Note: the PDK is modified. The flow below ran on ASAP7 with modified .lib files, in which the cells' delays, pin capacitances and power were randomly rescaled. The results are therefore not those of the original ASAP7. The other PDK files (.lef, .gds, wire RC) are unchanged.

`config.mk`:
```
export PLATFORM = asap7
export DESIGN_NAME = load_store_unit
export DESIGN_NICKNAME = d
export VERILOG_FILES = /design/src/rtl/load_store_unit.sv
export SDC_FILE = /design/constraint.sdc
export NUM_CORES = 1
export LEC_CHECK = 0
export BUFFER_PORTS_ARGS = -buffer_cell BUFx4_ASAP7_75t_R
export CAP_MARGIN = 15
export CORE_MARGIN = 1
export CORE_UTILIZATION = 40
export CORNER = TC
export DETAILED_ROUTE_END_ITERATION = 10
export SKIP_LAST_GASP = 1
export SLEW_MARGIN = 40
export SYNTH_ARGS = -nofsm -noshare
export SYNTH_HDL_FRONTEND = slang
export SYNTH_SLANG_ARGS = --single-unit
export TC_NLDM_LIB_FILES = /design/modified/asap7sc7p5t_AO_RVT_TT_nldm_211120.lib /design/modified/asap7sc7p5t_INVBUF_RVT_TT_nldm_220122.lib /design/modified/asap7sc7p5t_OA_RVT_TT_nldm_211120.lib /design/modified/asap7sc7p5t_SIMPLE_RVT_TT_nldm_211120.lib /design/modified/asap7sc7p5t_SEQ_RVT_TT_nldm_220123.lib
```
`constraint.sdc`:
```
# times in ps, capacitances in fF
create_clock -name clock -period 460 [get_ports clock]
set_input_delay 69 -clock clock [delete_from_list [all_inputs] [get_ports clock]]
set_output_delay 69 -clock clock [all_outputs]
set_load 0.5 [all_outputs]
```
`src/rtl/load_store_unit.sv`:
```
// ---------------------------------------------------------------------------
// load_store_unit
//
// Bridges the execute stage and a word-addressed data memory. An RV32I
// load/store request (funct3, byte address, right-aligned rs2 data) becomes one
// or two word accesses with byte enables and lane-shifted write data. The load
// result is then shifted down and sign- or zero-extended. The memory registers
// its inputs, so read data for an address appears on mem_q one cycle later.
//
// Ports
//   clock, reset   single clock; synchronous active-high reset
//   req_valid      request present
//   req_ready      high in IDLE only; accept on valid && ready
//   req_write      1 = store, 0 = load
//   req_funct3     RV32I funct3
//   req_addr       byte address (bits [MEM_ADDR_WIDTH+1:0] used)
//   req_wdata      store data, right-aligned
//   rsp_valid      one-cycle completion pulse
//   rsp_rdata      extended load data (0 unless a successful load completes)
//   rsp_error      illegal funct3 / unsupported misalignment, with rsp_valid
//   mem_address    word address to data memory
//   mem_byteena    byte enables
//   mem_data       lane-aligned write data
//   mem_wren       write enable (forced low while reset is asserted)
//   mem_q          memory read data, one cycle after the address
// ---------------------------------------------------------------------------
module load_store_unit #(
  parameter int MEM_ADDR_WIDTH   = 10,
  parameter bit MISALIGNED_SPLIT = 1'b1
) (
  input  logic                      clock,
  input  logic                      reset,
  input  logic                      req_valid,
  output logic                      req_ready,
  input  logic                      req_write,
  input  logic [2:0]                req_funct3,
  input  logic [31:0]               req_addr,
  input  logic [31:0]               req_wdata,
  output logic                      rsp_valid,
  output logic [31:0]               rsp_rdata,
  output logic                      rsp_error,
  output logic [MEM_ADDR_WIDTH-1:0] mem_address,
  output logic [3:0]                mem_byteena,
  output logic [31:0]               mem_data,
  output logic                      mem_wren,
  input  logic [31:0]               mem_q
);

  localparam logic [1:0] S_IDLE = 2'd0;
  localparam logic [1:0] S_ACC1 = 2'd1;
  localparam logic [1:0] S_ACC2 = 2'd2;
  localparam logic [1:0] S_FIN  = 2'd3;

  // Byte mask for the access size encoded in funct3[1:0].
  function automatic logic [3:0] size_mask(input logic [1:0] sz);
    case (sz)
      2'b00:   return 4'b0001;
      2'b01:   return 4'b0011;
      default: return 4'b1111;
    endcase
  endfunction

  // Byte lanes touched across two consecutive words; bits [7:4] set means
  // the access spills into the following word.
  function automatic logic [7:0] lane_map(input logic [1:0] sz, input logic [1:0] off);
    return {4'b0000, size_mask(sz)} << off;
  endfunction

  function automatic logic is_legal(input logic wr, input logic [2:0] f3);
    if (wr)
      return (f3 == 3'b000) || (f3 == 3'b001) || (f3 == 3'b010);
    else
      return !((f3 == 3'b011) || (f3 == 3'b110) || (f3 == 3'b111));
  endfunction

  // -------------------------------------------------------------------------
  // State and request registers
  // -------------------------------------------------------------------------
  logic [1:0]                state_reg, state_next;
  logic                      write_reg;
  logic [2:0]                funct3_reg;
  logic [MEM_ADDR_WIDTH+1:0] addr_reg;
  logic [31:0]               wdata_reg;
  logic [31:0]               lo_word_reg;
  logic                      error_reg;

  // Upper address bits are outside the memory and deliberately ignored.
  logic unused_addr_hi;
  assign unused_addr_hi = ^req_addr[31:MEM_ADDR_WIDTH+2];

  // Decode of the incoming request (used only on the accept edge).
  logic [7:0] in_lanes;
  logic       in_misaligned;
  logic       in_error;
  logic       accept;

  assign accept        = req_valid && (state_reg == S_IDLE);
  assign in_lanes      = lane_map(req_funct3[1:0], req_addr[1:0]);
  assign in_misaligned = |in_lanes[7:4];
  assign in_error      = !is_legal(req_write, req_funct3) || (in_misaligned && !MISALIGNED_SPLIT);

  // Decode of the registered request.
  logic [1:0]                off;
  logic [MEM_ADDR_WIDTH-1:0] word_addr;
  logic [7:0]                lanes;
  logic                      misaligned;

  assign off        = addr_reg[1:0];
  assign word_addr  = addr_reg[MEM_ADDR_WIDTH+1:2];
  assign lanes      = lane_map(funct3_reg[1:0], off);
  assign misaligned = |lanes[7:4];

  // -------------------------------------------------------------------------
  // Store data: wdata shifted up by off bytes into a 64-bit two-word window.
  // -------------------------------------------------------------------------
  logic [63:0] wide;

  genvar gi;
  generate
    for (gi = 0; gi < 8; gi++) begin : g_wide
      logic [2:0] sel;
      assign sel = 3'(gi) - {1'b0, off};
      assign wide[8*gi +: 8] = ((3'(gi) >= {1'b0, off}) && (sel < 3'd4))
                               ? wdata_reg[{sel[1:0], 3'b000} +: 8] : 8'h00;
    end
  endgenerate

  // -------------------------------------------------------------------------
  // Load data: two-word window shifted down by off bytes.
  // When the access was split, lo_word holds the first word and mem_q the
  // second; otherwise mem_q alone carries the data.
  // -------------------------------------------------------------------------
  logic [63:0] cat;
  logic [7:0]  cat_bytes [8];
  logic [31:0] load_raw;
  logic [31:0] load_ext;

  assign cat = misaligned ? {mem_q, lo_word_reg} : {32'h0, mem_q};

  generate
    for (gi = 0; gi < 8; gi++) begin : g_cat
      assign cat_bytes[gi] = cat[8*gi +: 8];
    end
    for (gi = 0; gi < 4; gi++) begin : g_raw
      assign load_raw[8*gi +: 8] = cat_bytes[3'(gi) + {1'b0, off}];
    end
  endgenerate

  always_comb begin
    load_ext = load_raw;
    case (funct3_reg)
      3'b000:  load_ext = {{24{load_raw[7]}},  load_raw[7:0]};
      3'b001:  load_ext = {{16{load_raw[15]}}, load_raw[15:0]};
      3'b100:  load_ext = {24'h0, load_raw[7:0]};
      3'b101:  load_ext = {16'h0, load_raw[15:0]};
      default: load_ext = load_raw;
    endcase
  end

  // -------------------------------------------------------------------------
  // Next state
  // -------------------------------------------------------------------------
  always_comb begin
    state_next = state_reg;
    case (state_reg)
      S_IDLE: if (req_valid) state_next = in_error ? S_FIN : S_ACC1;
      S_ACC1: state_next = misaligned ? S_ACC2 : S_FIN;
      S_ACC2: state_next = S_FIN;
      default: state_next = S_IDLE;
    endcase
  end

  always_ff @(posedge clock) begin
    if (reset) begin
      state_reg   <= S_IDLE;
      write_reg   <= 1'b0;
      funct3_reg  <= 3'b000;
      addr_reg    <= '0;
      wdata_reg   <= 32'h0;
      lo_word_reg <= 32'h0;
      error_reg   <= 1'b0;
    end else begin
      state_reg <= state_next;
      if (accept) begin
        write_reg  <= req_write;
        funct3_reg <= req_funct3;
        addr_reg   <= req_addr[MEM_ADDR_WIDTH+1:0];
        wdata_reg  <= req_wdata;
        error_reg  <= in_error;
      end
      // First word of a split load arrives while the second is addressed.
      if ((state_reg == S_ACC2) && !write_reg)
        lo_word_reg <= mem_q;
    end
  end

  // -------------------------------------------------------------------------
  // Outputs: all mem_* idle in IDLE and FIN, response only in FIN.
  // -------------------------------------------------------------------------
  always_comb begin
    req_ready   = (state_reg == S_IDLE);
    rsp_valid   = 1'b0;
    rsp_rdata   = 32'h0;
    rsp_error   = 1'b0;
    mem_address = '0;
    mem_byteena = 4'b0000;
    mem_data    = 32'h0;
    mem_wren    = 1'b0;
    case (state_reg)
      S_ACC1: begin
        mem_address = word_addr;
        mem_byteena = lanes[3:0];
        mem_data    = wide[31:0];
        mem_wren    = write_reg && !reset;
      end
      S_ACC2: begin
        // Word address wraps naturally at the memory size.
        mem_address = word_addr + MEM_ADDR_WIDTH'(1);
        mem_byteena = lanes[7:4];
        mem_data    = wide[63:32];
        mem_wren    = write_reg && !reset;
      end
      S_FIN: begin
        rsp_valid = 1'b1;
        rsp_error = error_reg;
        rsp_rdata = (!write_reg && !error_reg) ? load_ext : 32'h0;
      end
      default: ;
    endcase
  end

endmodule

```
`asap7_excerpts/config.mk`:
```
# Excerpt of asap7/config.mk
# A value set with ?= is a default, which the design's own settings replace.
export DONT_USE_CELLS          = *x1p*_ASAP7* *xp*_ASAP7*
export DONT_USE_CELLS          += SDF* ICG*
export IO_PLACER_H             ?= M4
export IO_PLACER_V             ?= M5
export PLACE_DENSITY ?= 0.60
export MIN_ROUTING_LAYER       ?= M2
export MIN_CLK_ROUTING_LAYER   ?= M4
export MAX_ROUTING_LAYER       ?= M7
```
`asap7_excerpts/tech.lef`:
```
# Excerpt of asap7/lef/asap7_tech_1x_201209.lef
LAYER M2
  TYPE ROUTING ;
  DIRECTION HORIZONTAL ;
  WIDTH 0.018 ;
  PITCH 0.045 0.036 ;
END M2
LAYER M3
  TYPE ROUTING ;
  DIRECTION VERTICAL ;
  PITCH 0.036 ;
  WIDTH 0.018 ;
END M3
LAYER M4
  TYPE ROUTING ;
  DIRECTION HORIZONTAL ;
  PITCH 0.048 ;
  WIDTH 0.024 ;
END M4
LAYER M5
  TYPE ROUTING ;
  DIRECTION VERTICAL ;
  PITCH 0.048 ;
  WIDTH 0.024 ;
END M5
LAYER M6
  TYPE ROUTING ;
  DIRECTION HORIZONTAL ;
  PITCH 0.064 ;
  WIDTH 0.032 ;
END M6
LAYER M7
  TYPE ROUTING ;
  DIRECTION VERTICAL ;
  PITCH 0.064 ;
  WIDTH 0.032 ;
  TYPE ROUTING ;
  DIRECTION VERTICAL ;
END M7
# Excerpt of asap7/lef/asap7sc7p5t_28_R_1x_220121a.lef
SITE asap7sc7p5t
  CLASS CORE ;
  SIZE 0.054 BY 0.270 ;
END asap7sc7p5t
```
`asap7_excerpts/setRC.tcl`:
```
# Excerpt of asap7/setRC.tcl
# kohm/um and fF/um, for estimates until the routed wires are extracted.
set_layer_rc -layer M2 -resistance 4.62311E-02 -capacitance 1.84542E-01
set_layer_rc -layer M3 -resistance 3.63251E-02 -capacitance 1.53955E-01
set_layer_rc -layer M4 -resistance 2.03083E-02 -capacitance 1.89434E-01
set_layer_rc -layer M5 -resistance 1.93005E-02 -capacitance 1.71593E-01
set_layer_rc -layer M6 -resistance 1.18619E-02 -capacitance 1.76146E-01
set_layer_rc -layer M7 -resistance 1.25311E-02 -capacitance 1.47030E-01
set_wire_rc -signal -resistance 3.23151E-02 -capacitance 1.73323E-01
set_wire_rc -clock -resistance 5.13971E-02 -capacitance 1.44549E-01
```
`asap7_excerpts/modified/cells.lib`:
```
/* modified .lib: these are not the original PDK's values */
/* Excerpt of the modified library that the flow read. It holds, for a selection of cell families,
   the type with the most total area after synthesis of the first run. It also covers part of the
   worst setup path after synthesis of the first run. Delay tables are given for some arcs of that
   path, cut to the rows and columns near its slews and loads. Of an arc's conditions, only those
   that set its delay on the path are kept. The other tables are samples, cut to their first index
   points. All files have the units and conditions of the first. Everything else is left out. */
/* /design/modified/asap7sc7p5t_AO_RVT_TT_nldm_211120.lib (modified) */
library (asap7sc7p5t_AO_RVT_TT_nldm_211120) {
  delay_model : table_lookup;
  capacitive_load_unit (1,ff);
  leakage_power_unit : "1pW";
  time_unit : "1ps";
  voltage_unit : "1V";
  nom_voltage : 0.7;
  lu_table_template (delay_template_7x7_x1) {
    variable_1 : input_net_transition;
    variable_2 : total_output_net_capacitance;
  }
  cell (AO21x1_ASAP7_75t_R) {
    area : 0.08748;
    leakage_power () {
      value : 114.053;
    }
    pin (Y) {
      direction : output;
      function : "(A1 * A2) + (B)";
      max_capacitance : 46.08;
      timing () {
        related_pin : "A1";
        timing_sense : positive_unate;
        timing_type : combinational;
        cell_rise (delay_template_7x7_x1) {
          index_1 ("5, 10, 20");
          index_2 ("0.72, 1.44");
          values ( \
            "14.3042, 17.1118", \
            "15.2547, 18.0609", \
            "17.0006, 19.8098" \
          );
        }
      }
    }
    pin (A1) {
      direction : input;
      capacitance : 0.405898;
    }
    pin (A2) {
      direction : input;
      capacitance : 0.416115;
    }
    pin (B) {
      direction : input;
      capacitance : 0.416638;
    }
  }
}
/* /design/modified/asap7sc7p5t_INVBUF_RVT_TT_nldm_220122.lib (modified) */
library (asap7sc7p5t_INVBUF_RVT_TT_nldm_211120) {
  lu_table_template (delay_template_7x7_x1) {
    variable_1 : input_net_transition;
    variable_2 : total_output_net_capacitance;
  }
  cell (BUFx2_ASAP7_75t_R) {
    area : 0.0729;
    leakage_power () {
      value : 79.1271;
    }
    pin (Y) {
      direction : output;
      function : "A";
      max_capacitance : 92.16;
    }
    pin (A) {
      direction : input;
      capacitance : 0.560993;
    }
  }
  cell (BUFx3_ASAP7_75t_R) {
    area : 0.08748;
    pin (Y) {
      direction : output;
      function : "A";
      max_capacitance : 92.16;
      timing () {
        related_pin : "A";
        timing_sense : positive_unate;
        timing_type : combinational;
        cell_fall (delay_template_7x7_x1) {
          index_1 ("10, 20, 40, 80");
          index_2 ("1.44, 2.88, 5.76");
          values ( \
            "19.7995, 22.2117, 26.2695", \
            "23.7843, 26.1753, 30.2106", \
            "30.4869, 33.0022, 37.1713", \
            "39.7462, 42.4522, 46.8645" \
          );
        }
      }
    }
    pin (A) {
      direction : input;
      capacitance : 0.661069;
    }
  }
  cell (INVx1_ASAP7_75t_R) {
    area : 0.04374;
    leakage_power () {
      value : 28.1373;
    }
    pin (Y) {
      direction : output;
      function : "!A";
      max_capacitance : 46.08;
      timing () {
        related_pin : "A";
        timing_sense : negative_unate;
        timing_type : combinational;
        cell_rise (delay_template_7x7_x1) {
          index_1 ("5, 10, 20");
          index_2 ("0.72, 1.44");
          values ( \
            "9.73908, 13.8762", \
            "12.2661, 16.3784", \
            "16.3464, 21.5287" \
          );
        }
      }
    }
    pin (A) {
      direction : input;
      capacitance : 0.533138;
    }
  }
}
/* /design/modified/asap7sc7p5t_OA_RVT_TT_nldm_211120.lib (modified) */
library (asap7sc7p5t_OA_RVT_TT_nldm_211120) {
  lu_table_template (delay_template_7x7_x1) {
    variable_1 : input_net_transition;
    variable_2 : total_output_net_capacitance;
  }
  power_lut_template (power_template_7x7_x1) {
    variable_1 : input_transition_time;
    variable_2 : total_output_net_capacitance;
  }
  cell (OA211x2_ASAP7_75t_R) {
    area : 0.11664;
    leakage_power () {
      value : 148.939;
    }
    pin (Y) {
      direction : output;
      function : "(A1 * B * C) + (A2 * B * C)";
      max_capacitance : 92.16;
      timing () {
        related_pin : "A1";
        timing_sense : positive_unate;
        timing_type : combinational;
        cell_rise (delay_template_7x7_x1) {
          index_1 ("5, 10");
          index_2 ("1.44, 2.88");
          values ( \
            "28.3936, 32.9123", \
            "29.9144, 34.4388" \
          );
        }
      }
      internal_power () {
        related_pin : "C";
        when : "(!A1 * A2 * B)";
        rise_power (power_template_7x7_x1) {
          index_1 ("5, 10");
          index_2 ("1.44, 2.88, 5.76");
          values ( \
            "0.195223, 0.201635, 0.209828", \
            "0.193178, 0.199735, 0.208491" \
          );
        }
      }
    }
    pin (A1) {
      direction : input;
      capacitance : 0.483211;
    }
    pin (A2) {
      direction : input;
      capacitance : 0.511739;
    }
    pin (B) {
      direction : input;
      capacitance : 0.389874;
    }
    pin (C) {
      direction : input;
      capacitance : 0.400409;
    }
  }
}
/* /design/modified/asap7sc7p5t_SIMPLE_RVT_TT_nldm_211120.lib (modified) */
library (asap7sc7p5t_SIMPLE_RVT_TT_nldm_211120) {
  lu_table_template (delay_template_7x7_x1) {
    variable_1 : input_net_transition;
    variable_2 : total_output_net_capacitance;
  }
  power_lut_template (power_template_7x7_x1) {
    variable_1 : input_transition_time;
    variable_2 : total_output_net_capacitance;
  }
  cell (AND2x2_ASAP7_75t_R) {
    area : 0.08748;
    leakage_power () {
      value : 116.833;
    }
    pin (Y) {
      direction : output;
      function : "(A * B)";
      max_capacitance : 92.16;
    }
    pin (A) {
      direction : input;
      capacitance : 0.468826;
    }
    pin (B) {
      direction : input;
      capacitance : 0.510532;
    }
  }
  cell (AND2x4_ASAP7_75t_R) {
    area : 0.1458;
    pin (Y) {
      direction : output;
      function : "(A * B)";
      max_capacitance : 184.32;
      timing () {
        related_pin : "B";
        timing_sense : positive_unate;
        timing_type : combinational;
        cell_rise (delay_template_7x7_x1) {
          index_1 ("10, 20, 40");
          index_2 ("2.88, 5.76");
          values ( \
            "21.3896, 25.1846", \
            "24.7797, 28.5651", \
            "29.969, 33.8491" \
          );
        }
      }
    }
    pin (A) {
      direction : input;
      capacitance : 0.992135;
    }
    pin (B) {
      direction : input;
      capacitance : 0.956824;
    }
  }
  cell (NAND2x1_ASAP7_75t_R) {
    area : 0.08748;
    leakage_power () {
      value : 83.9367;
    }
    pin (Y) {
      direction : output;
      function : "(!A) + (!B)";
      max_capacitance : 46.08;
      timing () {
        related_pin : "A";
        timing_sense : negative_unate;
        timing_type : combinational;
        cell_rise (delay_template_7x7_x1) {
          index_1 ("5, 10");
          index_2 ("0.72, 1.44, 2.88");
          values ( \
            "10.1696, 13.0745, 18.7403", \
            "11.8506, 14.8509, 20.4979" \
          );
        }
      }
      internal_power () {
        related_pin : "B";
        rise_power (power_template_7x7_x1) {
          index_1 ("5, 10");
          index_2 ("0.72, 1.44");
          values ( \
            "0.267575, 0.278219", \
            "0.257048, 0.265388" \
          );
        }
      }
    }
    pin (A) {
      direction : input;
      capacitance : 0.930772;
    }
    pin (B) {
      direction : input;
      capacitance : 0.930911;
    }
  }
  cell (NOR2x1_ASAP7_75t_R) {
    area : 0.08748;
    leakage_power () {
      value : 81.2422;
    }
    pin (Y) {
      direction : output;
      function : "(!A * !B)";
      max_capacitance : 46.08;
      timing () {
        related_pin : "A";
        timing_sense : negative_unate;
        timing_type : combinational;
        cell_rise (delay_template_7x7_x1) {
          index_1 ("5, 10");
          index_2 ("0.72, 1.44, 2.88");
          values ( \
            "15.4786, 20.1577, 29.3757", \
            "17.9862, 22.7023, 31.9682" \
          );
        }
      }
    }
    pin (A) {
      direction : input;
      capacitance : 1.09148;
    }
    pin (B) {
      direction : input;
      capacitance : 1.10873;
    }
  }
  cell (OR3x1_ASAP7_75t_R) {
    area : 0.08748;
    leakage_power () {
      value : 86.9321;
    }
    pin (Y) {
      direction : output;
      function : "(A) + (B) + (C)";
      max_capacitance : 46.08;
    }
    pin (A) {
      direction : input;
      capacitance : 0.514613;
    }
    pin (B) {
      direction : input;
      capacitance : 0.481164;
    }
    pin (C) {
      direction : input;
      capacitance : 0.481413;
    }
  }
  cell (OR4x1_ASAP7_75t_R) {
    area : 0.10206;
    pin (Y) {
      direction : output;
      function : "(A) + (B) + (C) + (D)";
      max_capacitance : 46.08;
      timing () {
        related_pin : "A";
        timing_sense : positive_unate;
        timing_type : combinational;
        cell_fall (delay_template_7x7_x1) {
          index_1 ("10, 20, 40");
          index_2 ("1.44, 2.88, 5.76");
          values ( \
            "41.0078, 48.4117, 60.7696", \
            "43.6277, 51.0022, 63.3737", \
            "50.0158, 57.3327, 69.714" \
          );
        }
      }
    }
    pin (A) {
      direction : input;
      capacitance : 0.518672;
    }
    pin (B) {
      direction : input;
      capacitance : 0.480114;
    }
    pin (C) {
      direction : input;
      capacitance : 0.476566;
    }
    pin (D) {
      direction : input;
      capacitance : 0.493492;
    }
  }
  cell (XOR2x2_ASAP7_75t_R) {
    area : 0.16038;
    leakage_power () {
      value : 253.653;
    }
    pin (Y) {
      direction : output;
      function : "(A * !B) + (!A * B)";
      max_capacitance : 92.16;
      timing () {
        related_pin : "B";
        timing_sense : negative_unate;
        timing_type : combinational;
        when : "A";
        cell_rise (delay_template_7x7_x1) {
          index_1 ("10, 20, 40");
          index_2 ("1.44, 2.88");
          values ( \
            "55.8681, 62.0468", \
            "61.5152, 67.6931", \
            "71.0936, 77.3787" \
          );
        }
      }
    }
    pin (A) {
      direction : input;
      capacitance : 0.727461;
    }
    pin (B) {
      direction : input;
      capacitance : 0.767904;
    }
  }
}
/* /design/modified/asap7sc7p5t_SEQ_RVT_TT_nldm_220123.lib (modified) */
library (asap7sc7p5t_SEQ_RVT_TT_nldm_220123) {
  lu_table_template (delay_template_7x7) {
    variable_1 : input_net_transition;
    variable_2 : total_output_net_capacitance;
  }
  power_lut_template (passive_power_template_7x1) {
    variable_1 : input_transition_time;
  }
  cell (DFFHQNx1_ASAP7_75t_R) {
    area : 0.2916;
    leakage_power () {
      value : 264.198;
    }
    pin (QN) {
      direction : output;
      function : "IQN";
      max_capacitance : 46.08;
      timing () {
        related_pin : "CLK";
        timing_sense : non_unate;
        timing_type : rising_edge;
        cell_fall (delay_template_7x7) {
          index_1 ("5, 10");
          index_2 ("0.72, 1.44, 2.88");
          values ( \
            "50.8441, 56.7046, 66.0183", \
            "52.7915, 58.6505, 67.9651" \
          );
        }
      }
    }
    pin (CLK) {
      direction : input;
      capacitance : 0.493725;
      internal_power () {
        when : "(!D * !QN)";
        fall_power (passive_power_template_7x1) {
          index_1 ("5, 10, 20");
          values ( \
            "0.522192, 0.519069, 0.5137" \
          );
        }
      }
    }
    pin (D) {
      direction : input;
      capacitance : 0.581175;
    }
    ff (IQN,IQNN) {
      clocked_on : "CLK";
      next_state : "!D";
    }
  }
}
```
(results with the modified .lib)
== Cells and area after synthesis of the first run, for the excerpt's cell types ==
{| class="wikitable"
|+ Instances and area
! cell type !! number !! area (µm²)
|-
| DFFHQNx1 || 75 || 21.870
|-
| OA211x2 || 98 || 11.431
|-
| NAND2x1 || 104 || 9.098
|-
| AO21x1 || 92 || 8.048
|-
| BUFx2 || 100 || 7.290
|-
| AND2x2 || 41 || 3.587
|-
| NOR2x1 || 26 || 2.274
|-
| OR3x1 || 21 || 1.837
|-
| INVx1 || 40 || 1.750
|-
| BUFx3 || 6 || 0.525
|-
| XOR2x2 || 2 || 0.321
|-
| OR4x1 || 2 || 0.204
|-
| AND2x4 || 1 || 0.146
|-
| other types (18) || 194 || 21.520
|-
| all cells || 802 || 89.900
|}

== Worst setup path after synthesis of the first run, arc by arc ==
Ideal clock, no wire load.

* Path type: register to output
* Launch clock arrival: 0.0 ps

{| class="wikitable"
|+ Arcs
! cell type !! timing arc !! edges !! input transition (ps) !! fanout !! output load (fF) !! cell delay (ps)
|-
| DFFHQNx1 || CLK->QN || rise->fall || 0.0 || 1 || 0.66 || 48.4
|-
| BUFx3 || A->Y || fall->fall || 20.4 || 7 || 5.37 || 29.8
|-
| OR4x1 || A->Y || fall->fall || 18.1 || 4 || 2.16 || 46.8
|-
| OR4x1 || D->Y || fall->fall || 27.1 || 4 || 2.39 || 55.1
|-
| OR3x1 || C->Y || fall->fall || 29.4 || 3 || 1.91 || 43.1
|-
| OR2x2 || B->Y || fall->fall || 22.8 || 2 || 1.29 || 31.1
|-
| XOR2x2 || B->Y || fall->rise || 12.5 || 1 || 0.96 || 55.2
|-
| AND2x4 || B->Y || rise->rise || 17.6 || 1 || 0.50 || 20.8
|}

* Arrival: 330.3 ps
* Required time: 391.0 ps
* Path slack: 60.7 ps

(results with the modified .lib)
==> out/qor.csv, run 1 <==
stage;metric;value;unit
setup_path;CP endpoint kind;output port;
setup_path;Crit path required time;391;ps
clock_tree;Worst-path clk slew;28;ps
setup_path;Startpoint Class;register;
setup_path;reg-to-reg slack, setup;131;ps
floorplanning;Die X;17.0;µm
clock_tree;CTS H-tree lvls;3;
grt;gr ovfl total;0;
timing;max frequency;2.11;GHz
setup_path;Slowest-stage cell, CP;DFFHQNx1;
detailed_routing;via count;8506;
timing;RSZ-0062 raised after global routing;yes;
cells_and_area;Largest register FFs;32;
clock_tree;# clock sinks;75;
detailed_routing;Post-DRT Antenna Nets;0;
setup_path;CP Cell Sequence;OR4x1, OR4x1, OR3x1, OR2x2, XOR2x2, AND2x4, BUFx6f;
yosys;unique cell type count in the Yosys netlist;31;
place;gpl congestion;0.581;
timing;Rel. slew slack;0.470;
timing;Hold Violations, Final;0;
yosys;Synth Flop Type;DFFHQNx1;
detailed_routing;drt pass-1 iters;4;
detailed_routing;final WL;2.74;mm
pwr;VDD IR max;0.00220;V
yosys;Synth Register Bits;75;
timing;final setup TNS;-22.1;ps
detailed_routing;drt initial violations;209;
yosys;post-synthesis sequential area ratio;0.243;
setup_path;delay-heaviest family, CP;simple AND/OR/NAND/NOR gates;
pwr;P_leak;100;nW
setup_path;CP dominant cell by count;OR4x1;
cells_and_area;P&R area growth vs syn;28.6;%
clock_tree;root buffer cell;BUFx4;
floorplanning;Site Rows;55;
timing;max-slew violations;0;
yosys;post-synthesis instance total;802;
floorplanning;core area;222;µm²
setup_path;crit path buf inv count;1;
pwr;Flop pwr share;0.299;
cells_and_area;NumNets Final;1052;
timing;PnR worst setup slack;-14.5;ps
setup_path;CP peak stage delay;64;ps
status;status;finished with violations;
yosys;synthesized net count;905;
setup_path;CP arrival;405;ps
pwr;Pint;0.000497;W
clock_tree;CTS max path bufs;2;
pwr;combinational group share of total power;0.481;
pwr;Sw Pwr;0.000247;W
place;DP HPWL;1.92;mm
detailed_routing;Routed wire per std cell;2.57;µm
setup_path;FF-to-FF End;lo_word_reg[13]$_SDFFE_PP0P_;
clock_tree;total CTS buffers;9;
floorplanning;I/O pins;185;
floorplanning;Starting Density;0.405;
detailed_routing;vias per cell;7.99;
place;port bufs;164;
floorplanning;Die ar.;289;µm²
pwr;switch share;0.332;
grt;first-pass GRT wire length;4.02;mm
min_path;hold path start;req_addr[1];
grt;largest net degree at the start of global routing;51;
timing;Worst-Margin Slew;170;ps
clock_tree;CTS Hold Bufs;0;
setup_path;Worst Setup EP;mem_address[9];
cells_and_area;share of layout cells above drive strength 1;0.553;
yosys;synthesis warning total;1;
timing;Post-Route Skew;3.92;ps
timing;Tcrit/Tclk final;1.03;
clock_tree;CTS tree;done;
status;violated checks;negative setup slack;
detailed_routing;DRC viols;0;
setup_path;worst r2r path cells;6;
grt;All-Layer GR Usage;0.110;
min_path;Hold WC Path Type;in2reg;
setup_path;Crit path depth;7;
timing;Finish-stage setup viols;8;
timing;Final Critical Period;474;ps
setup_path;worst setup path start;addr_reg[5]$_SDFFE_PP0P_;
min_path;Hold Path Cell Cnt;2;
yosys;Async SR Flop Fraction;0;
pwr;pwr/cell area;6440;mW/mm²
floorplanning;chip height;17.0;µm
grt;vias in the first global route;7610;
setup_path;largest fanout on the critical path;4;
pwr;clock group share of total power;0.220;
clock_tree;Worst-Skew Late Latency;71;ps
pwr;Design Power;0.000744;W
yosys;synthesized area;89.9;µm²
setup_path;Reg2Reg Launch Point;state_reg[0]$_SDFFE_PP0P_;
cells_and_area;final core utilization;0.521;
setup_path;critical path class;reg2out;
job;Max Cap Viol;0;
cells_and_area;ant diodes;0;
yosys;syn avg cell area;0.112;µm²
-- cells in the mapped netlist (all sizes together) (5+ instances only) --
master / instances / area share
INV: 42 / 0.021
OA211: 98 / 0.13
AND3: 22 / 0.021
OR3: 21 / 0.020
AO32: 26 / 0.034
OA21: 87 / 0.099
AND2: 42 / 0.042
AO21: 92 / 0.090
BUF: 108 / 0.090
AOI21: 5 / 0.0065
OAI22: 5 / 0.0081
NOR2: 28 / 0.029
AO22: 14 / 0.020
OAI21: 5 / 0.0065
DFFHQN: 75 / 0.24
OR2: 11 / 0.011
AO222: 6 / 0.012
NAND2: 104 / 0.10
-- stage by stage --
| step | setup slack (ps) | hold WS (ps) | cells | instance area (µm²) |
|---|---|---|---|---|
| 6_report | -14.5 | 35.1 | 1064 | 116 |
| 5_1_grt | -24.6 | 29.1 | 1064 | 116 |
| 4_1_cts | -18.6 | 32.1 | 1040 | 112 |
| 3_5_place_dp | 8.40 | 89.2 | 999 | 105 |
| 3_3_place_gp | 14.8 | 88.7 | 999 | 105 |
| 2_1_floorplan | 60.7 | 87.4 | 802 | 89.9 |
-- metal layers --
| metal | up-vias | GRT usage | wire length (µm) |
|---|---|---|---|
| M6 | 0 | 0 | 0 |
| M3 | 641 | 0.214 | 1280 |
| M1 | 3144 | - | - |
| M7 | - | 0 | 0 |
| M2 | 4596 | 0.257 | 1050 |
| M4 | 125 | 0.0379 | 300 |
| M5 | 0 | 0.0268 | 100 |
-- worst min-delay path by stage --
stage                                   endpoint  slack, ps
floorplan           lo_word_reg[22]$_SDFFE_PP0P_         87
global placement    lo_word_reg[22]$_SDFFE_PP0P_         89
detailed placement  lo_word_reg[11]$_SDFFE_PP0P_         89
CTS                    addr_reg[10]$_SDFFE_PP0P_         32
global route           addr_reg[10]$_SDFFE_PP0P_         29
finish                  addr_reg[1]$_SDFFE_PP0P_         35
-- cell families after synthesis --
logic type,share of synthesized area
and+or+nand+nor,0.226
buffers and inverters,0.111
AOI/OAI and AO/OA,0.414
xor gates and xnor gates,0.00535
DFF,0.243
-- power groups by stage --
stage	Combinational, W	Clock, W	Sequential (W)
floorplan	0.000249	0	0.000227
global placement	0.000308	0	0.000231
detailed placement	0.000311	0	0.000231
CTS	0.000335	0.000166	0.000223
global route	0.000372	0.000171	0.000224
finish	0.000358	0.000164	0.000223
-- area by class of cell --
cell class | count | area [µm²]
flip-flops and latches | 75 | 21.9
clock inverters | 5 | 0.612
repair buffers | 241 | 26.9
fillers | 1159 | 107
inverters | 42 | 2.08
multi-input cells | 580 | 59.1
well taps | 110 | 3.21
clock buffers | 11 | 1.79
-- cells in the final DEF (no fill, tap or decap), types with 3 or more instances in the layout --
master      n
BUFx4     145
NAND2x1   104
OA211x2    98
AO21x1     90
OA21x2     87
DFFHQNx1   71
BUFx3      50
BUFx6f     41
INVx1      38
AND2x2     37
AO32x1     26
NOR2x1     22
OR3x1      21
AND3x1     20
AO22x1     13
OR2x2      10
NOR2x2      7
BUFx4f      7
AO222x2     6
OAI22x1     5
OAI21x1     5
AOI21x1     5
BUFx12f     5
INVx3       4
AND2x4      4
DFFHQNx2    4
AO21x2      3
AOI211x1    3
-- repair_timing --
item | 4_1_cts | 5_1_grt
setup buffers | 22 | 21
cloned | 3 | 3
pin swaps | 30 | 47
gates resized for setup | 72 | 42
hold endpoints to repair | 0 | 0
endpoints found under the setup margin | 46 | 52
Power figures use the tool's default switching activity.
==> run 2, diff against run 1 <==
--- a/config.mk
+++ b/config.mk
@@ -11,6 +11,8 @@
 export CORE_UTILIZATION = 40
 export CORNER = TC
 export DETAILED_ROUTE_END_ITERATION = 10
+export RECOVER_POWER = 100
+export REMOVE_ABC_BUFFERS = 1
 export SKIP_LAST_GASP = 1
 export SLEW_MARGIN = 40
 export SYNTH_ARGS = -nofsm -noshare
(results with the modified .lib)
==> out/qor.csv, run 2 (synthesis gave the netlist of run 1 again) <==
stage;metric;value;unit;change
status;status;finished with violations;;unchanged
status;violated checks;negative setup slack;;unchanged
timing;Hold Violations, Final;0;;unchanged
cells_and_area;NumNets Final;1054;;was 1,052
min_path;Hold Path Cell Cnt;2;;unchanged
setup_path;critical path class;reg2out;;unchanged
grt;gr ovfl total;0;;unchanged
detailed_routing;Post-DRT Antenna Nets;0;;unchanged
setup_path;largest fanout on the critical path;19;;was 4
grt;All-Layer GR Usage;0.106;;was 0.110
clock_tree;CTS Hold Bufs;0;;unchanged
pwr;pwr/cell area;6030;mW/mm²;was 6440 mW/mm²
grt;largest net degree at the start of global routing;76;;was 51
grt;first-pass GRT wire length;3.89;mm;was 4.02 mm
detailed_routing;wl on M2;1.03;mm;was 1.05 mm
clock_tree;total CTS buffers;9;;unchanged
timing;RSZ-0062 raised after global routing;yes;;unchanged
clock_tree;Worst-path clk slew;27;ps;was 28 ps
cells_and_area;share of layout cells above drive strength 1;0.553;;about the same
place;DP HPWL;1.78;mm;was 1.92 mm
detailed_routing;M4 wire length;300;µm;unchanged
clock_tree;CTS max path bufs;2;;unchanged
detailed_routing;Routed wire per std cell;2.50;µm;was 2.57 µm
setup_path;delay-heaviest family, CP;compound AO/OA/AOI/OAI gates;;was simple AND/OR/NAND/NOR gates
timing;Final Critical Period;465;ps;was 474 ps
clock_tree;root buffer cell;BUFx4;;unchanged
detailed_routing;drt pass-1 iters;4;;unchanged
floorplanning;Site Rows;55;;unchanged
setup_path;CP endpoint kind;output port;;unchanged
timing;Post-Route Skew;3.94;ps;was 3.92 ps
setup_path;crit path buf inv count;3;;was 1
floorplanning;Die X;17.0;µm;unchanged
setup_path;Crit path depth;7;;unchanged
pwr;P_leak;99.3;nW;was 100 nW
setup_path;Startpoint Class;register;;unchanged
setup_path;Crit path required time;391;ps;about the same
floorplanning;chip height;17.0;µm;unchanged
pwr;VDD IR max;0.00169;V;was 0.00220 V
clock_tree;CTS tree;done;;unchanged
clock_tree;Worst-Skew Late Latency;70;ps;was 71 ps
setup_path;FF-to-FF End;wdata_reg[4]$_SDFFE_PP0P_;;was lo_word_reg[13]$_SDFFE_PP0P_
setup_path;Slowest-stage cell, CP;DFFHQNx3;;was DFFHQNx1
clock_tree;# clock sinks;75;;unchanged
place;gpl congestion;0.576;;was 0.581
grt;vias in the first global route;7464;;was 7,610
setup_path;CP dominant cell by count;OA211x2;;was OR4x1
setup_path;CP peak stage delay;98;ps;was 64 ps
setup_path;CP Cell Sequence;BUFx6f, BUFx4f, OA211x2, AO21x1, OR2x2, OA211x2, BUFx4;;was OR4x1, OR4x1, OR3x1, OR2x2, XOR2x2, AND2x4, BUFx6f
job;Max Cap Viol;0;;unchanged
setup_path;CP arrival;396;ps;was 405 ps
cells_and_area;most common cell after layout, fill and taps aside;BUFx4;;unchanged
timing;Tcrit/Tclk final;1.01;;was 1.03
floorplanning;Die ar.;289;µm²;unchanged
detailed_routing;DRC viols;0;;unchanged
detailed_routing;vias per cell;7.82;;was 7.99
place;Place WS;25.1;ps;was 8.40 ps
timing;Finish-stage setup viols;4;;was 8
detailed_routing;M3 Wirelength;1.27;mm;was 1.28 mm
min_path;hold path start;req_wdata[11];;was req_addr[1]
setup_path;worst setup path start;addr_reg[0]$_SDFFE_PP0P_;;was addr_reg[5]$_SDFFE_PP0P_
floorplanning;I/O pins;185;;unchanged
timing;max frequency;2.15;GHz;was 2.11 GHz
cells_and_area;ant diodes;0;;unchanged
cells_and_area;P&R area growth vs syn;27.4;%;was 28.6%
min_path;Hold WC Path Type;in2reg;;unchanged
place;port bufs;164;;unchanged
setup_path;reg-to-reg slack, setup;64;ps;was 131 ps
pwr;Design Power;0.000690;W;was 0.000744 W
detailed_routing;via count;8335;;was 8,506
setup_path;Reg2Reg Launch Point;state_reg[0]$_SDFFE_PP0P_;;unchanged
detailed_routing;drt initial violations;161;;was 209
cells_and_area;commonest non-fill, non-tap cells in the layout;140 x BUFx4, 104 x NAND2x1, 98 x OA211x2;;was 145 x BUFx4, 104 x NAND2x1, 98 x OA211x2
clock_tree;CTS H-tree lvls;3;;unchanged
min_path;worst hold path endpoint;wdata_reg[11]$_SDFFE_PP0P_;;was addr_reg[1]$_SDFFE_PP0P_
timing;Rel. slew slack;0.0997;;was 0.470
floorplanning;core area;222;µm²;unchanged
detailed_routing;final WL;2.67;mm;was 2.74 mm
cells_and_area;Largest register FFs;32;;unchanged
timing;max-slew violations;0;;unchanged
timing;Worst-Margin Slew;288;ps;was 170 ps
timing;PnR worst setup slack;-5.04;ps;was -14.5 ps
setup_path;worst r2r path cells;6;;unchanged
floorplanning;Starting Density;0.405;;unchanged
==> run 2: cell types whose count changed in the layout (fill, tap and decap cells not counted), moves of 3 or more <==
cell | previous run | this run
BUFx6f | 41 | 46
NOR2x1 | 22 | 19
BUFx4 | 145 | 140
BUFx4f | 7 | 13
==> run 2: timing repair <==
action	in CTS	in global routing
gates cloned	3	3
endpoints found under the setup margin	47	46
setup buffers	28	18
pin swaps	43	49
gates resized for setup	65	59
==> run 2: power breakdown <==
group,switching (W),leakage [nW],internal (W)
combinational,0.000150,78.9,0.000207
sequential,0.0000185,19.6,0.000204
clock,0.0000711,0.806,0.0000400
total,0.000239,99.3,0.000451
==> run 2: worst register-to-register path, stage by stage, from the launching register on <==
cell	delay, ps
DFFHQNx1	73
BUFx3	36
NAND2x1	21
INVx1	23
NAND2x1	14
BUFx2	133
OA211x2	82
==> run 2: cell type report <==
class | instances | area [µm²]
clock buffer | 9 | 0.919
clock inverter | 7 | 0.394
fill | 1195 | 108
inverter | 42 | 2.03
multi-input combinational | 579 | 59.1
sequential | 75 | 21.9
tap | 110 | 3.21
timing repair buffer | 244 | 26.9
==> run 2: metal layers <==
metal | track usage | share of wire | vias to the layer above
M7 | 0 | 0 | -
M6 | 0 | 0 | 0
M5 | 0.0255 | 0.025 | 0
M4 | 0.0324 | 0.11 | 79
M3 | 0.211 | 0.48 | 614
M2 | 0.248 | 0.39 | 4495
M1 | - | - | 3147
==> run 2: how the worst max path moves through the flow <==
stage	endpoint	slack, ps
after floorplan	rsp_rdata[16]	-324
after global placement	mem_data[17]	28
after detailed placement	mem_address[9]	25
after CTS	mem_address[9]	-18
after global routing	mem_address[9]	-17
final	rsp_rdata[1]	-5
==> run 2: per-stage QoR <==
step | area [µm²] | cells | hold WS [ps] | setup TNS (ps) | utilization
floorplan | 81.8 | 694 | 87.4 | -17762 | -
global route | 115 | 1066 | 30.5 | -277 | 0.516
CTS | 111 | 1046 | 34.2 | -130 | 0.498
detailed placement | 105 | 999 | 88.8 | 0 | 0.471
global placement | 105 | 999 | 88.8 | 0 | 0.471
finish | 115 | 1066 | 36.8 | -13.5 | 0.516
==> run 3, diff against run 2 <==
--- a/config.mk
+++ b/config.mk
@@ -8,9 +8,10 @@
 export BUFFER_PORTS_ARGS = -buffer_cell BUFx4_ASAP7_75t_R
 export CAP_MARGIN = 15
 export CORE_MARGIN = 1
-export CORE_UTILIZATION = 40
+export CORE_UTILIZATION = 52
 export CORNER = TC
 export DETAILED_ROUTE_END_ITERATION = 10
+export PLACE_DENSITY = 0.79
 export RECOVER_POWER = 100
 export REMOVE_ABC_BUFFERS = 1
 export SKIP_LAST_GASP = 1
(results with the modified .lib)
==> out/qor.csv, run 3 (synthesis gave the netlist of run 1 again) <==
stage;metric;value;unit;change
floorplanning;Die X;15.1;µm;was 17.0 µm
floorplanning;Site Rows;48;;was 55
timing;max-slew violations;0;;unchanged
floorplanning;chip height;15.1;µm;was 17.0 µm
setup_path;Crit path required time;391;ps;about the same
setup_path;critical path class;reg2out;;unchanged
detailed_routing;M4 wire length;357;µm;was 300 µm
clock_tree;Worst-Skew Late Latency;72;ps;was 70 ps
setup_path;reg-to-reg slack, setup;93;ps;was 64 ps
detailed_routing;DRC viols;0;;unchanged
timing;Tcrit/Tclk final;1.03;;was 1.01
cells_and_area;P&R area growth vs syn;25.0;%;was 27.4%
grt;vias in the first global route;7707;;was 7,464
cells_and_area;NumNets Final;1041;;was 1,054
cells_and_area;commonest non-fill, non-tap cells in the layout;140 x BUFx4, 102 x NAND2x1, 98 x OA211x2;;was 140 x BUFx4, 104 x NAND2x1, 98 x OA211x2
timing;final setup TNS;-217;ps;was -13.5 ps
clock_tree;CTS tree;done;;unchanged
clock_tree;# clock sinks;75;;unchanged
clock_tree;CTS max path bufs;2;;unchanged
cells_and_area;most common cell after layout, fill and taps aside;BUFx4;;unchanged
detailed_routing;drt initial violations;206;;was 161
grt;gr ovfl total;0;;unchanged
setup_path;largest fanout on the critical path;9;;was 19
grt;first-pass GRT wire length;3.85;mm;was 3.89 mm
place;port bufs;164;;unchanged
cells_and_area;share of layout cells above drive strength 1;0.544;;was 0.553
grt;largest net degree at the start of global routing;71;;was 76
min_path;Hold WC Path Type;in2reg;;unchanged
detailed_routing;M3 Wirelength;1.25;mm;was 1.27 mm
pwr;P_leak;97.4;nW;was 99.3 nW
cells_and_area;register area;21.9;µm²;about the same
timing;PnR worst setup slack;-12.5;ps;was -5.04 ps
floorplanning;core area;170;µm²;was 222 µm²
clock_tree;Worst-path clk slew;28;ps;was 27 ps
detailed_routing;final WL;2.53;mm;was 2.67 mm
setup_path;CP arrival;404;ps;was 396 ps
timing;Rel. slew slack;0.0696;;was 0.0997
place;gpl congestion;0.568;;was 0.576
clock_tree;CTS H-tree lvls;3;;unchanged
cells_and_area;final core utilization;0.661;;was 0.516
cells_and_area;ant diodes;0;;unchanged
detailed_routing;vias per cell;8.14;;was 7.82
detailed_routing;via count;8453;;was 8,335
cells_and_area;Largest register FFs;32;;unchanged
floorplanning;I/O pins;185;;unchanged
floorplanning;Die ar.;229;µm²;was 289 µm²
floorplanning;Starting Density;0.529;;was 0.405
cells_and_area;multi-input logic area;59.4;µm²;was 59.1 µm²
job;Max Cap Viol;0;;unchanged
detailed_routing;Routed wire per std cell;2.44;µm;was 2.50 µm
cells_and_area;fillers;925;;was 1,195
timing;Hold Violations, Final;0;;unchanged
clock_tree;root buffer cell;BUFx4;;unchanged
detailed_routing;drt pass-1 iters;4;;unchanged
setup_path;CP endpoint kind;output port;;unchanged
timing;max frequency;2.12;GHz;was 2.15 GHz
clock_tree;CTS Hold Bufs;0;;unchanged
timing;Post-Route Skew;5.10;ps;was 3.94 ps
place;Cells after DPL;983;;was 999
setup_path;Startpoint Class;register;;unchanged
place;DP HPWL;1.70;mm;was 1.78 mm
detailed_routing;wl on M2;841;µm;was 1.03 mm
timing;Final Critical Period;473;ps;was 465 ps
pwr;Design Power;0.000680;W;was 0.000690 W
timing;RSZ-0062 raised after global routing;yes;;unchanged
cells_and_area;Finished Layout Cells;1039;;was 1,066
pwr;pwr/cell area;6050;mW/mm²;was 6030 mW/mm²
clock_tree;total CTS buffers;9;;unchanged
status;status;finished with violations;;unchanged
detailed_routing;Post-DRT Antenna Nets;0;;unchanged
timing;Worst-Margin Slew;298;ps;was 288 ps
grt;All-Layer GR Usage;0.129;;was 0.106
pwr;VDD IR max;0.00166;V;was 0.00169 V
timing;Finish-stage setup viols;29;;was 4
status;violated checks;negative setup slack;;unchanged
[run 3: changes by cell type in the layout (fill, tap and decap cells not counted), moves of 3 or more]
cell	delta
BUFx3	-12
BUFx2	+7
BUFx6f	-7
AND2x2	-3
NOR2x1	+3
[run 3: worst paths after layout]
path | start | cells past startpoint | to
worst max-delay path | addr_reg[1]$_SDFFE_PP0P_ | 8 | rsp_rdata[30]
worst min-delay path | req_funct3[1] | 2 | funct3_reg[1]$_SDFFE_PP0P_
worst max register to register | state_reg[0]$_SDFFE_PP0P_ | 6 | lo_word_reg[23]$_SDFFE_PP0P_
worst min register to register | lo_word_reg[8]$_SDFFE_PP0P_ | 2 | lo_word_reg[8]$_SDFFE_PP0P_
[run 3: metal layers]
metal  track usage  vias up  part of all wire
M7               0        -                 0
M6               0        0                 0
M5          0.0361        3             0.035
M4          0.0461      105              0.14
M3           0.266      769              0.49
M2           0.281     4454              0.33
M1               -     3122                 -
[run 3: through the flow]
stage | hold WS [ps] | instance area [µm²] | setup WS, ps
global placement | 89.1 | 104 | 23.6
finish | 34.7 | 112 | -12.5
CTS | 34.5 | 110 | -14.0
floorplan | 87.4 | 81.8 | -324
detailed placement | 89.6 | 104 | 15.1
global route | 32.2 | 112 | -21.4
[run 3: where the power goes]
group / leakage, nW / switching [W] / internal (W)
logic: 77.0 / 0.000147 / 0.000200
registers: 19.6 / 0.0000194 / 0.000204
clock network: 0.806 / 0.0000702 / 0.0000400
[run 3: worst max-delay path: stages (launching register included)]
cell and delay, ps:
DFFHQNx2 94, BUFx2 39, NOR2x2 26, AND2x2 27, OAI21x1 13, AO32x1 39, AO21x2 35, OA21x2 35
BUFx6f 19
[run 3: area by class of cell]
type / count / share of cell area
timing repair buffer: 229 / 0.222
sequential: 75 / 0.195
tap: 96 / 0.0249
inverter: 42 / 0.0176
clock inverter: 7 / 0.00350
clock buffer: 9 / 0.00817
multi-input combinational: 580 / 0.529
timing repair inverter: 1 / 0.000778
[run 3: what timing repair did]
action / CTS / global route
cloned: 4 / 2
setup endpoints to repair: 57 / 44
pin swaps: 22 / 39
resized for setup: 59 / 46
setup buffers: 23 / 11
endpoints found under the hold margin: 0 / 0
